### src/rtl/serial_cmd_pkg.sv
// Shared types and constants for the serial command scheduler.
// Holds the FSM state encoding and the status bytes returned to the host.
package serial_cmd_pkg;

   typedef enum logic [2:0] {
      S_IDLE   = 3'd0,
      S_GAP    = 3'd1,
      S_DECODE = 3'd2,
      S_ACK    = 3'd3,
      S_DRAIN  = 3'd4,
      S_RSP0   = 3'd5,
      S_RSP1   = 3'd6
   } state_t;

   localparam logic [7:0] STATUS_OK      = 8'h00;
   localparam logic [7:0] STATUS_DEC_ERR = 8'hEE;
   localparam logic [7:0] STATUS_TIMEOUT = 8'hEF;

   function automatic logic [7:0] sat_sub(
      input logic [7:0] a,
      input logic [7:0] b
   );
      return (a > b) ? (a - b) : 8'd0;
   endfunction

endpackage

### src/rtl/serial_frame_gap_detector.sv
// Frame-end detector: counts idle cycles since the last RX push and
// commits the frame on a long enough gap or a full FIFO.
module serial_frame_gap_detector #(
   parameter int SIZE_WIDTH      = 5,
   parameter int MAX_FRAME_BYTES = 16,
   parameter int IDLE_GAP_CYCLES = 5000
) (
   input  logic                  clk,
   input  logic                  rst,
   input  logic                  active,
   input  logic                  rx_push,
   input  logic [SIZE_WIDTH-1:0] rx_size,
   output logic                  frame_commit
);

   localparam int GW = (IDLE_GAP_CYCLES > 1) ? $clog2(IDLE_GAP_CYCLES) : 1;
   localparam logic [GW-1:0] GAP_LAST = GW'(IDLE_GAP_CYCLES - 1);

   logic [GW-1:0] gap_cnt;
   logic          size_hit;
   logic          gap_hit;

   always_ff @(posedge clk) begin
      if (!rst || !active || rx_push) begin
         gap_cnt <= '0;
      end else if (gap_cnt != GAP_LAST) begin
         gap_cnt <= gap_cnt + 1'b1;
      end
   end

   // Size check wins over a push landing in the same cycle.
   assign size_hit     = (rx_size >= SIZE_WIDTH'(MAX_FRAME_BYTES));
   assign gap_hit      = (gap_cnt == GAP_LAST);
   assign frame_commit = active & (size_hit | gap_hit);

endmodule

### src/rtl/serial_cmd_scheduler.sv
// Serial command path sequencer: frame detect, decode handshake, drain, reply.
// Optional SERIAL_CMD_SCHEDULER_STATS_EN adds stat_ok/stat_err counters.
module serial_cmd_scheduler
   import serial_cmd_pkg::*;
#(
   parameter int SIZE_WIDTH      = 5,
   parameter int MAX_FRAME_BYTES = 16,
   parameter int IDLE_GAP_CYCLES = 5000,
   parameter int DECODE_TIMEOUT  = 1024
) (
   input  logic                  clk,
   input  logic                  rst,
   input  logic                  rx_push,
   input  logic                  rx_empty,
   input  logic [SIZE_WIDTH-1:0] rx_size,
   output logic                  rx_pop,
   input  logic                  dec_read_clk,
   output logic                  cmd_ready,
   input  logic                  cmd_processed,
   input  logic                  cmd_decode_success,
   input  logic [7:0]            cmd_bytes_processed,
   output logic                  cmd_processed_received,
   input  logic                  tx_full,
   output logic                  tx_push,
   output logic [7:0]            tx_data,
   output logic                  busy
`ifdef SERIAL_CMD_SCHEDULER_STATS_EN
   ,
   output logic [15:0]           stat_ok,
   output logic [15:0]           stat_err
`endif
);

   localparam int TW = (DECODE_TIMEOUT > 1) ? $clog2(DECODE_TIMEOUT) : 1;
   localparam logic [TW-1:0] TO_LAST = TW'(DECODE_TIMEOUT - 1);

   state_t                state;
   state_t                state_n;
   logic [SIZE_WIDTH-1:0] frame_len;
   logic [7:0]            status;
   logic [7:0]            count;
   logic [7:0]            residual;
   logic [TW-1:0]         to_cnt;
   logic                  drain_wait;
   logic                  drain_pulse;
   logic                  frame_commit;
   logic                  to_hit;

   serial_frame_gap_detector #(
      .SIZE_WIDTH      (SIZE_WIDTH),
      .MAX_FRAME_BYTES (MAX_FRAME_BYTES),
      .IDLE_GAP_CYCLES (IDLE_GAP_CYCLES)
   ) u_gap (
      .clk          (clk),
      .rst          (rst),
      .active       (state == S_GAP),
      .rx_push      (rx_push),
      .rx_size      (rx_size),
      .frame_commit (frame_commit)
   );

   assign to_hit = (to_cnt == TO_LAST);

   always_comb begin
      state_n                = state;
      rx_pop                 = 1'b0;
      cmd_ready              = 1'b0;
      cmd_processed_received = 1'b0;
      tx_push                = 1'b0;
      tx_data                = 8'h00;
      drain_pulse            = 1'b0;
      busy                   = (state != S_IDLE);
      unique case (state)
         S_IDLE: begin
            if (!rx_empty) state_n = S_GAP;
         end
         S_GAP: begin
            if (frame_commit) state_n = S_DECODE;
         end
         S_DECODE: begin
            cmd_ready = 1'b1;
            rx_pop    = dec_read_clk & ~rx_empty;
            if (cmd_processed) begin
               state_n = S_ACK;
            end else if (to_hit) begin
               state_n = S_DRAIN;
            end
         end
         S_ACK: begin
            cmd_processed_received = 1'b1;
            if (!cmd_processed) state_n = S_DRAIN;
         end
         S_DRAIN: begin
            // Pops are spaced one idle cycle apart so rx_empty settles.
            if (!drain_wait) begin
               if (residual == 8'd0 || rx_empty) begin
                  state_n = S_RSP0;
               end else begin
                  drain_pulse = 1'b1;
               end
            end
            rx_pop = drain_pulse;
         end
         S_RSP0: begin
            tx_data = status;
            tx_push = ~tx_full;
            if (!tx_full) state_n = S_RSP1;
         end
         S_RSP1: begin
            tx_data = count;
            tx_push = ~tx_full;
            if (!tx_full) state_n = S_IDLE;
         end
         default: begin
            state_n = S_IDLE;
         end
      endcase
   end

   always_ff @(posedge clk) begin
      if (!rst) begin
         state      <= S_IDLE;
         frame_len  <= '0;
         status     <= STATUS_OK;
         count      <= 8'h00;
         residual   <= 8'h00;
         to_cnt     <= '0;
         drain_wait <= 1'b0;
      end else begin
         state <= state_n;
         unique case (state)
            S_GAP: begin
               if (frame_commit) begin
                  frame_len <= rx_size;
                  to_cnt    <= '0;
               end
            end
            S_DECODE: begin
               to_cnt <= to_cnt + 1'b1;
               if (cmd_processed) begin
                  status <= cmd_decode_success ? STATUS_OK : STATUS_DEC_ERR;
                  count  <= cmd_bytes_processed;
               end else if (to_hit) begin
                  status     <= STATUS_TIMEOUT;
                  count      <= 8'h00;
                  residual   <= 8'(frame_len);
                  drain_wait <= 1'b0;
               end
            end
            S_ACK: begin
               if (!cmd_processed) begin
                  residual   <= (status == STATUS_OK) ? 8'd0 :
                                sat_sub(8'(frame_len), count);
                  drain_wait <= 1'b0;
               end
            end
            S_DRAIN: begin
               if (drain_pulse) begin
                  residual   <= residual - 8'd1;
                  drain_wait <= 1'b1;
               end else begin
                  drain_wait <= 1'b0;
               end
            end
            default: begin
            end
         endcase
      end
   end

`ifdef SERIAL_CMD_SCHEDULER_STATS_EN
   always_ff @(posedge clk) begin
      if (!rst) begin
         stat_ok  <= 16'h0000;
         stat_err <= 16'h0000;
      end else if (state == S_RSP1 && !tx_full) begin
         if (status == STATUS_OK) begin
            if (stat_ok != 16'hFFFF) stat_ok <= stat_ok + 16'd1;
         end else begin
            if (stat_err != 16'hFFFF) stat_err <= stat_err + 16'd1;
         end
      end
   end
`endif

endmodule
### config.mk
export PLATFORM = asap7
export DESIGN_NAME = serial_cmd_scheduler
export DESIGN_NICKNAME = d
export VERILOG_FILES = /design/src/rtl/serial_cmd_pkg.sv /design/src/rtl/serial_frame_gap_detector.sv /design/src/rtl/serial_cmd_scheduler.sv
export SDC_FILE = /design/constraint.sdc
export NUM_CORES = 1
export LEC_CHECK = 0
export BUFFER_PORTS_ARGS = -buffer_cell BUFx3_ASAP7_75t_R
export CORE_MARGIN = 1.5
export CORE_UTILIZATION = 54
export CORNER = TC
export DETAILED_ROUTE_END_ITERATION = 10
export PLACE_DENSITY = 0.9
export SYNTH_ARGS = -nofsm -noshare
export SYNTH_HDL_FRONTEND = slang
export SYNTH_HIERARCHICAL = 1
export SYNTH_MINIMUM_KEEP_SIZE = 0
export SYNTH_SLANG_ARGS = --single-unit
export TNS_END_PERCENT = 10
### constraint.sdc
# times in ps, capacitances in fF
create_clock -name clk -period 325 [get_ports clk]
set_input_delay 65 -clock clk [delete_from_list [all_inputs] [get_ports clk]]
set_output_delay 65 -clock clk [all_outputs]
set_load 2 [all_outputs]
==> summary by stage, run 1 <==
Floorplan
Row generation in the floorplan step produced 32 rows. The initial cell density of the core is 0.559. After floorplanning, the core was sized to cover 76.5 um^2.

In this run the horizontal extent of the chip is 11.9 um. The die boundary height is 11.9 um. The count of boundary I/O pins is 34.

The die covers 142 um^2.

Route
The wire length on M4 is 89 um. The total length of routed wires is 866 um. In this run the remaining antenna-violating nets after routing total 0.

The via count is 3,331. Detailed routing placed a total of 434 um of wire on M3. The wire length on M2 is 315 um. The final routed DRC violation total is 0. Dividing the detail-routed via count by the number of cells gives 7.15.

After detailed routing, the average wire length per cell comes to 1.86 um. The first-pass iteration count of the detailed router is 4. The starting DRC count in detailed routing is 102.

Placed design
The count of input and output buffers is 33. Routability-driven placement finished with a final weighted congestion of 0.563. The area after detailed placement is 49.5 um^2. The total half-perimeter wirelength after legalization and detailed placement is 647 um. Once placement completed, the tool counted placed cells totaling 447.

Worst setup path
The reg2reg setup slack is -16 ps. The number of buffers and inverters on the critical path is 1. The gate family responsible for the most delay along the worst path is simple AND/OR/NAND/NOR gates. The slowest cell on the critical path is DFFHQNx1.

STA classifies the critical path endpoint as an output port. STA classifies the critical path startpoint as a flip-flop. The required time of the critical path is 260 ps.

The path type of the worst setup path is flip-flop to output port. The worst register-to-register path has a depth of 9. The top fanout value on the critical path is 2. The signal arrival time at the worst endpoint is 279 ps. Walking the worst path, the cells encountered are AND5x1 -> AND4x1 -> NOR3x1 -> AO32x1 -> BUFx3.

The peak per-stage delay on the critical path is 62 ps. In this run the critical register-to-register path is launched from u_gap/gap_cnt[4]. The worst register-to-register path ends at state[1].

CTS
The maximum root-to-sink buffer count is 2. For the worst-skew pair, the clock arrives at the later sink with an insertion delay of 59 ps. Clock tree synthesis found a total of 50 sinks. After clock tree synthesis, the clock-pin slew on the worst setup and hold paths is 47 ps.

The number of CTS-inserted buffers is 5. TritonCTS built the clock tree. In this run the number of H-tree levels came out at 2. The cell at the root of the clock tree is BUFx2.

STA
Counting I/O delays and the setup requirement, the final critical path takes 344 ps. The clock tree skew after final layout is 6.55 ps. The count of pins over their slew limit is 0. Derived from the worst setup path, the maximum achievable clock frequency is 2910 MHz.

The post-route clock period utilization is 1.06. The worst setup slack after layout is -18.8 ps. Measured against its own limit, the worst slew margin works out to 0.692.

At the pin with the least slew margin, the transition time is 98.7 ps. The hold violation count in the final report is 0. Setup violations remaining at the end of the flow were counted as 11. Setup repair after global routing could not meet its margin everywhere.

Logic synthesis
The number of flip-flops and latches in the synthesized netlist is 50. The mean post-synth cell area is 0.129 um^2. The share of synthesized area in the top cell type comes to 0.341. The number of nets handed over by synthesis was 353. The share of the Yosys chip area taken by registers is 0.341. The async set-or-reset flop fraction in the synthesized netlist is 0. In the synthesized netlist the dominant register cell turns out to be DFFHQNx1. For this run, the number of Yosys warnings is 33. The number of library cell types mapped by synthesis is 41.

The largest total area in the synthesized netlist belongs to DFFHQNx1. By area the synthesized netlist is led by DFFHQNx1 34%, AND2x2 5.1%, OAI21x1 4.9%. Synthesis produced 331 cells.

After synthesis the cells add up to 42.8 um^2.

Finish
The layout-stage area growth over the synthesis result is 21.2%. The number of filler instances in the final layout is 370. The total number of nets in the final design is 423.

The antenna diode instance count is 0. The number of standard cells in the layout, taps in and fillers out is 466. Of the cells placed in the final design, the portion with a size suffix greater than 1 is 0.463. After routing the design area is 51.9 um^2.

Run
Max-cap violations in this run came to 0.

Hold path
The worst hold path belongs to the class input port to flip-flop. The startpoint identified for the worst hold timing path is cmd_decode_success. The path with the worst hold slack has its endpoint at status[6]. The worst hold path depth is 3.

GRT
The number of global-route vias before repair is 3,077. Global routing finished with a remaining overflow of 0. In the global route stage, overall resource usage came out at 0.0762. The first global-routing pass estimated 1410 um of wire. Entering global routing, the biggest net connects 33 pins.

Pwr
In this run the power density over the cells is 14,200 mW/mm^2. VDD sags by at most 3.97 mV. The standby leakage power is 0.0549 uW.

Outcome
The run finished, with violations left. The checks that failed: negative setup slack.
[layout make-up]
type                            instances  area (um^2)  share of cell area
Multi-Input combinational cell        232         25.6               0.494
Sequential cell                        50         14.6               0.281
Timing Repair Buffer                   81         7.29               0.141
Tap cell                               64         1.87              0.0360
Inverter                               31         1.40              0.0270
Clock buffer                            8         1.12              0.0216
[where the power goes]
part           total [uW]  internal [uW]  switching, uW
logic                 381            191            190
clock network         125           64.6           60.3
registers             232            216           15.7
[flip-flops by register name, summed over array words and instances (netlist names)]
name,count
count,8
to_cnt,10
u_gap/gap_cnt,13
state,3
status,2
frame_len,5
drain_wait,1
residual,8
[kinds of logic (layout without fill, tap and decap cells)]
family                   count (synthesis)  count (layout)  synth area share
AO/OA/AOI/OAI                           95              95             0.271
AND/OR/NAND/NOR                        119             119             0.256
adder cells (fa/ha/maj)                  4               4            0.0140
XOR/XNOR                                14              14            0.0528
flip-flops                              50              50             0.341
buffers and inverters                   49             120            0.0661
[layout by cell type (no fill, tap or decap), types with 2 or more instances in the layout]
cell	netlist	routed
AND3x2	2	2
BUFx2	14	5
BUFx6f	1	3
OR2x2	9	9
OR4x1	4	4
OAI21x1	18	18
NAND2x2	0	2
AO21x1	11	10
OA22x2	2	2
NOR2x1	14	13
NOR3x1	2	2
XOR2x2	11	11
XNOR2x2	2	2
OR3x1	17	15
INVx1	29	29
AND4x1	3	2
AO32x1	10	10
BUFx4f	0	2
NAND2x1	16	14
AND5x1	2	2
AO221x1	2	2
BUFx3	3	77
OAI22x1	4	4
DFFHQNx1	50	50
OA211x2	15	15
OR3x2	1	3
AND2x2	25	25
OA21x2	14	14
MAJx2	3	3
OR5x1	4	4
AND3x1	19	19
AOI211x1	9	9
AOI21x1	5	5
[repair_timing]
| action | in CTS | in global routing |
|---|---|---|
| gates resized for setup | 8 | 1 |
| setup endpoints to repair | 17 | 18 |
| pin swaps | 10 | 5 |
| hold buffers | 0 | 0 |
| setup buffers | 10 | 1 |
[worst max path at each step]
stage,start,endpoint,cells past startpoint
2_1_floorplan,u_gap/gap_cnt[0],state[1],9
3_3_place_gp,u_gap/gap_cnt[4],state[1],9
3_5_place_dp,u_gap/gap_cnt[4],state[1],9
4_1_cts,residual[4],rx_pop,5
5_1_grt,residual[4],rx_pop,5
6_report,residual[4],rx_pop,5
[routing by layer]
layer	share of wire	up-vias	global-route usage
M1	-	1313	-
M2	0.36	1789	0.166
M3	0.50	198	0.162
M4	0.10	31	0.0239
M5	0.031	0	0.0151
M6	0	0	0
M7	0	-	0
[per-stage QoR]
stage	TNS [ps]	utilization	power, uW	hold WS, ps	worst slack [ps]
final	-76.2	0.678	737	25.6	-18.8
after global routing	-164	0.678	756	25.3	-27.3
after CTS	-62.2	0.676	731	26.8	-18.8
after detailed placement	-18.4	0.647	583	54.6	-11.2
after global placement	-8.41	0.647	577	52.8	-6.51
after floorplan	-35.8	-	517	51.6	-12.7
[Yosys cell counts, types with 10 or more instances]
| cell | instances |
|---|---|
| NOR2x1 | 14 |
| INVx1 | 29 |
| BUFx2 | 14 |
| XOR2x2 | 11 |
| AND3x1 | 19 |
| DFFHQNx1 | 50 |
| OA21x2 | 14 |
| NAND2x1 | 16 |
| AND2x2 | 25 |
| OR3x1 | 17 |
| AO32x1 | 10 |
| OA211x2 | 15 |
| OAI21x1 | 18 |
| AO21x1 | 11 |
[tightest hold or removal path, stage by stage]
cell	delay [ps]
BUFx3	12
AO221x1	22
INVx1	7
(Power assumes the default switching activity.)
==> run 2, diff against run 1 <==
--- a/config.mk
+++ b/config.mk
@@ -9,6 +9,7 @@
 export CORE_MARGIN = 1.5
 export CORE_UTILIZATION = 54
 export CORNER = TC
+export CTS_BUF_LIST = BUFx8_ASAP7_75t_R BUFx16f_ASAP7_75t_R
 export DETAILED_ROUTE_END_ITERATION = 10
 export PLACE_DENSITY = 0.9
 export SYNTH_ARGS = -nofsm -noshare
==> run 2 against run 1 <==
Compared with the run above: total power is 1.5% higher; global-route usage about the same; combinational power shrank 3%; worst hold slack improved by 17 ps; clock power rose by 17%; core utilization increased by 0.25 points; worst setup slack improved by 5.3 ps; the run still ends with negative setup slack unresolved; highest routed layer unchanged; cell area is 0.37% higher.
==> summary by stage, run 2 (same netlist as run 1, synthesis figures left out) <==
Worst setup path
The signal arrival time at the worst endpoint came to 383 ps (+104 ps). The kind of start point of the critical path is a flip-flop. The required time of the critical path came to 369 ps (+109 ps).

The top fanout value on the critical path is 5 (+3). By startpoint and endpoint, the worst setup path is classified as flip-flop to flip-flop. The category of the worst setup path capture point is a flip-flop.

Finish
The total number of nets in the final design is 424 (+0.24%). The number of filler instances in the final layout is 352 (-4.9%). The ratio of cells with drive above 1 in the final layout came to 0.462 (-0.00115).

The largest registers in the layout are u_gap/gap_cnt: 13 flops, to_cnt: 10 flops. The cell area after layout is 52.1 um^2 (+0.37%). The layout-stage area growth over the synthesis result is 21.7%. Ranked by flip-flop count, first place goes to u_gap/gap_cnt. The number of flip-flops under the largest register name came to 13 (unchanged). The antenna diode instance count is 0 (unchanged). Leaving out fill and tap cells, the most frequent cells in the layout are 81 x BUFx3, 50 x DFFHQNx1, 29 x INVx1. The most frequent standard cell in the layout excluding fill and tap cells is BUFx3.

Route
The first-pass iteration count of the detailed router is 4 (unchanged). The number of nets with antenna violations after routing was 0 (unchanged). The routed length per placed instance came to 1.88 um (+0.94%). The via count is 3,374 (+1.3%). The routed via count divided by cell count is 7.22 (+1.1%). The final routed DRC violation total was 0 (unchanged).

The total length of routed wires is 876 um (+1.2%). The starting DRC count in detailed routing came to 79 (-23%).

GRT
The number of global-route vias before repair is 3,049 (-0.91%). The global-route usage over all layers came to 0.0759 (-0.000244). The largest net degree at the start of global routing is 33 (unchanged). The global-route wire length before repair is 1400 um (-0.50%). The total congestion overflow came to 0 (unchanged).

Placed design
The global placer's final weighted congestion is 0.563 (unchanged). The total half-perimeter wirelength after legalization and detailed placement is 647 um (unchanged). The area after detailed placement was 49.5 um^2 (unchanged). The count of input and output buffers is 33 (unchanged).

Floorplan
The area of the core region is 76.5 um^2 (unchanged). The x dimension of the die was 11.9 um (unchanged). The area of the die is 142 um^2 (unchanged). The row count is 32 (unchanged).

The initial cell density of the core was 0.559 (unchanged). The count of boundary I/O pins was 34 (unchanged). The die boundary height is 11.9 um (unchanged).

STA
The post-route clock period utilization is 1.04 (-0.0162). Setup repair after global routing could not meet its margin everywhere. The worst setup slack after layout came to -13.5 ps (+5.25 ps). The clock tree skew after final layout is 2.99 ps (-3.56 ps).

The hold violation count in the final report was 0 (unchanged). The total of endpoints with negative setup slack in the final report is 7 (-4). The count of pins over their slew limit is 0 (unchanged). The actual slew at the worst max-slew pin is 98.9 ps (+0.269 ps).

The max-slew headroom at the worst pin is 0.691 (-0.000841). The timing-limited maximum frequency came to 2950 MHz (+1.6%). The clock period minus worst slack was 339 ps (-5.25 ps).

Pwr
The power consumption came to 748 uW (+1.5%). The largest vdd supply drop is 4.15 mV (+4.6%). The clock share of power is 0.195 (+0.026). The switching power summed over all nets is 264 uW (-0.90%). The switching share of power came to 0.352 (-0.00837). The internal power contribution was 484 uW (+2.8%).

The relative contribution of combinational cells to total power is 0.492 (-0.025). The power density over the cells is 14,400 mW/mm^2 (+1.1%). The share of power burned in registers was 0.313 (about the same). The standby leakage power was 0.0553 uW (+0.59%).

CTS
The clock latency at the later pin of the worst-skew pair came to 50 ps (-9 ps). TritonCTS built the clock tree. The TritonCTS sink count is 50 (unchanged). The register clock-pin slew on the reported worst setup and hold paths is 19 ps (-28 ps). The cell sitting at the root of the clock tree is a BUFx8. The number of CTS-inserted buffers is 5 (unchanged). The maximum root-to-sink buffer count came to 2 (unchanged). The number of buffers inserted for hold repair after clock tree synthesis is 0 (unchanged). The number of H-tree branching levels is 2 (unchanged).

Hold path
The worst hold path belongs to the class input port to flip-flop.

Outcome
The run finished, with violations left. The final reports fail on negative setup slack.

Run
The max-cap check violation count is 0 (unchanged).
[run 2: cell count changes in the layout (fill, tap and decap cells not counted), sizes merged]
| cell | delta |
|---|---|
| INV | +1 |
[run 2: timing repair]
action,CTS,global route
gates resized for setup,2,2
pin swaps,6,7
setup endpoints to repair,11,16
setup buffers,8,4
[run 2: final timing paths]
check,from,to,slack (ps),depth (start not counted)
min reg2reg,residual[7],residual[7],55,1
min,cmd_decode_success,status[6],43,3
max,u_gap/gap_cnt[4],state[1],-14,9
max reg2reg,u_gap/gap_cnt[4],state[1],-14,9
[run 2: routing by layer]
layer | wire length, um | global-route usage | vias to the layer above
M1 | - | - | 1315
M6 | 0 | 0 | 0
M2 | 316 | 0.164 | 1825
M4 | 83 | 0.0233 | 36
M7 | 0 | 0 | -
M3 | 445 | 0.163 | 198
M5 | 30 | 0.0163 | 0
[run 2: worst max-delay path, stage by stage, from the launching register on]
cell	delay (ps)
DFFHQNx1	57
AND3x1	28
AND5x1	40
AND2x2	25
OA21x2	27
INVx1	9
AO221x1	30
AO221x2	44
OR4x1	35
OA211x2	36
[run 2: through the flow]
| step | TNS [ps] | util | instances | setup slack [ps] | hold WS (ps) |
|---|---|---|---|---|---|
| floorplan | -35.8 | - | 331 | -12.7 | 51.6 |
| global placement | -8.41 | 0.647 | 447 | -6.51 | 52.8 |
| detailed placement | -18.4 | 0.647 | 447 | -11.2 | 54.6 |
| CTS | -9.79 | 0.675 | 463 | -5.40 | 42.6 |
| global route | -82.7 | 0.680 | 467 | -16.2 | 42.6 |
| finish | -42.4 | 0.680 | 467 | -13.5 | 42.7 |
[run 2: area by class of cell]
cell class              count  area [um^2]  share of cell area
clock buffers               7         1.37              0.0263
clock inverters             1       0.0583             0.00112
inverters                  31         1.40              0.0269
multi-input cells         232         25.5               0.491
flip-flops and latches     50         14.6               0.280
well taps                  64         1.87              0.0359
repair buffers             82         7.23               0.139
[run 2: power by group through the flow]
stage	clock (uW)	sequential (uW)	combinational, uW
2_1_floorplan	0	246	271
3_3_place_gp	0	244	334
6_report	146	234	368
4_1_cts	146	234	358
5_1_grt	151	235	381
3_5_place_dp	0	244	339
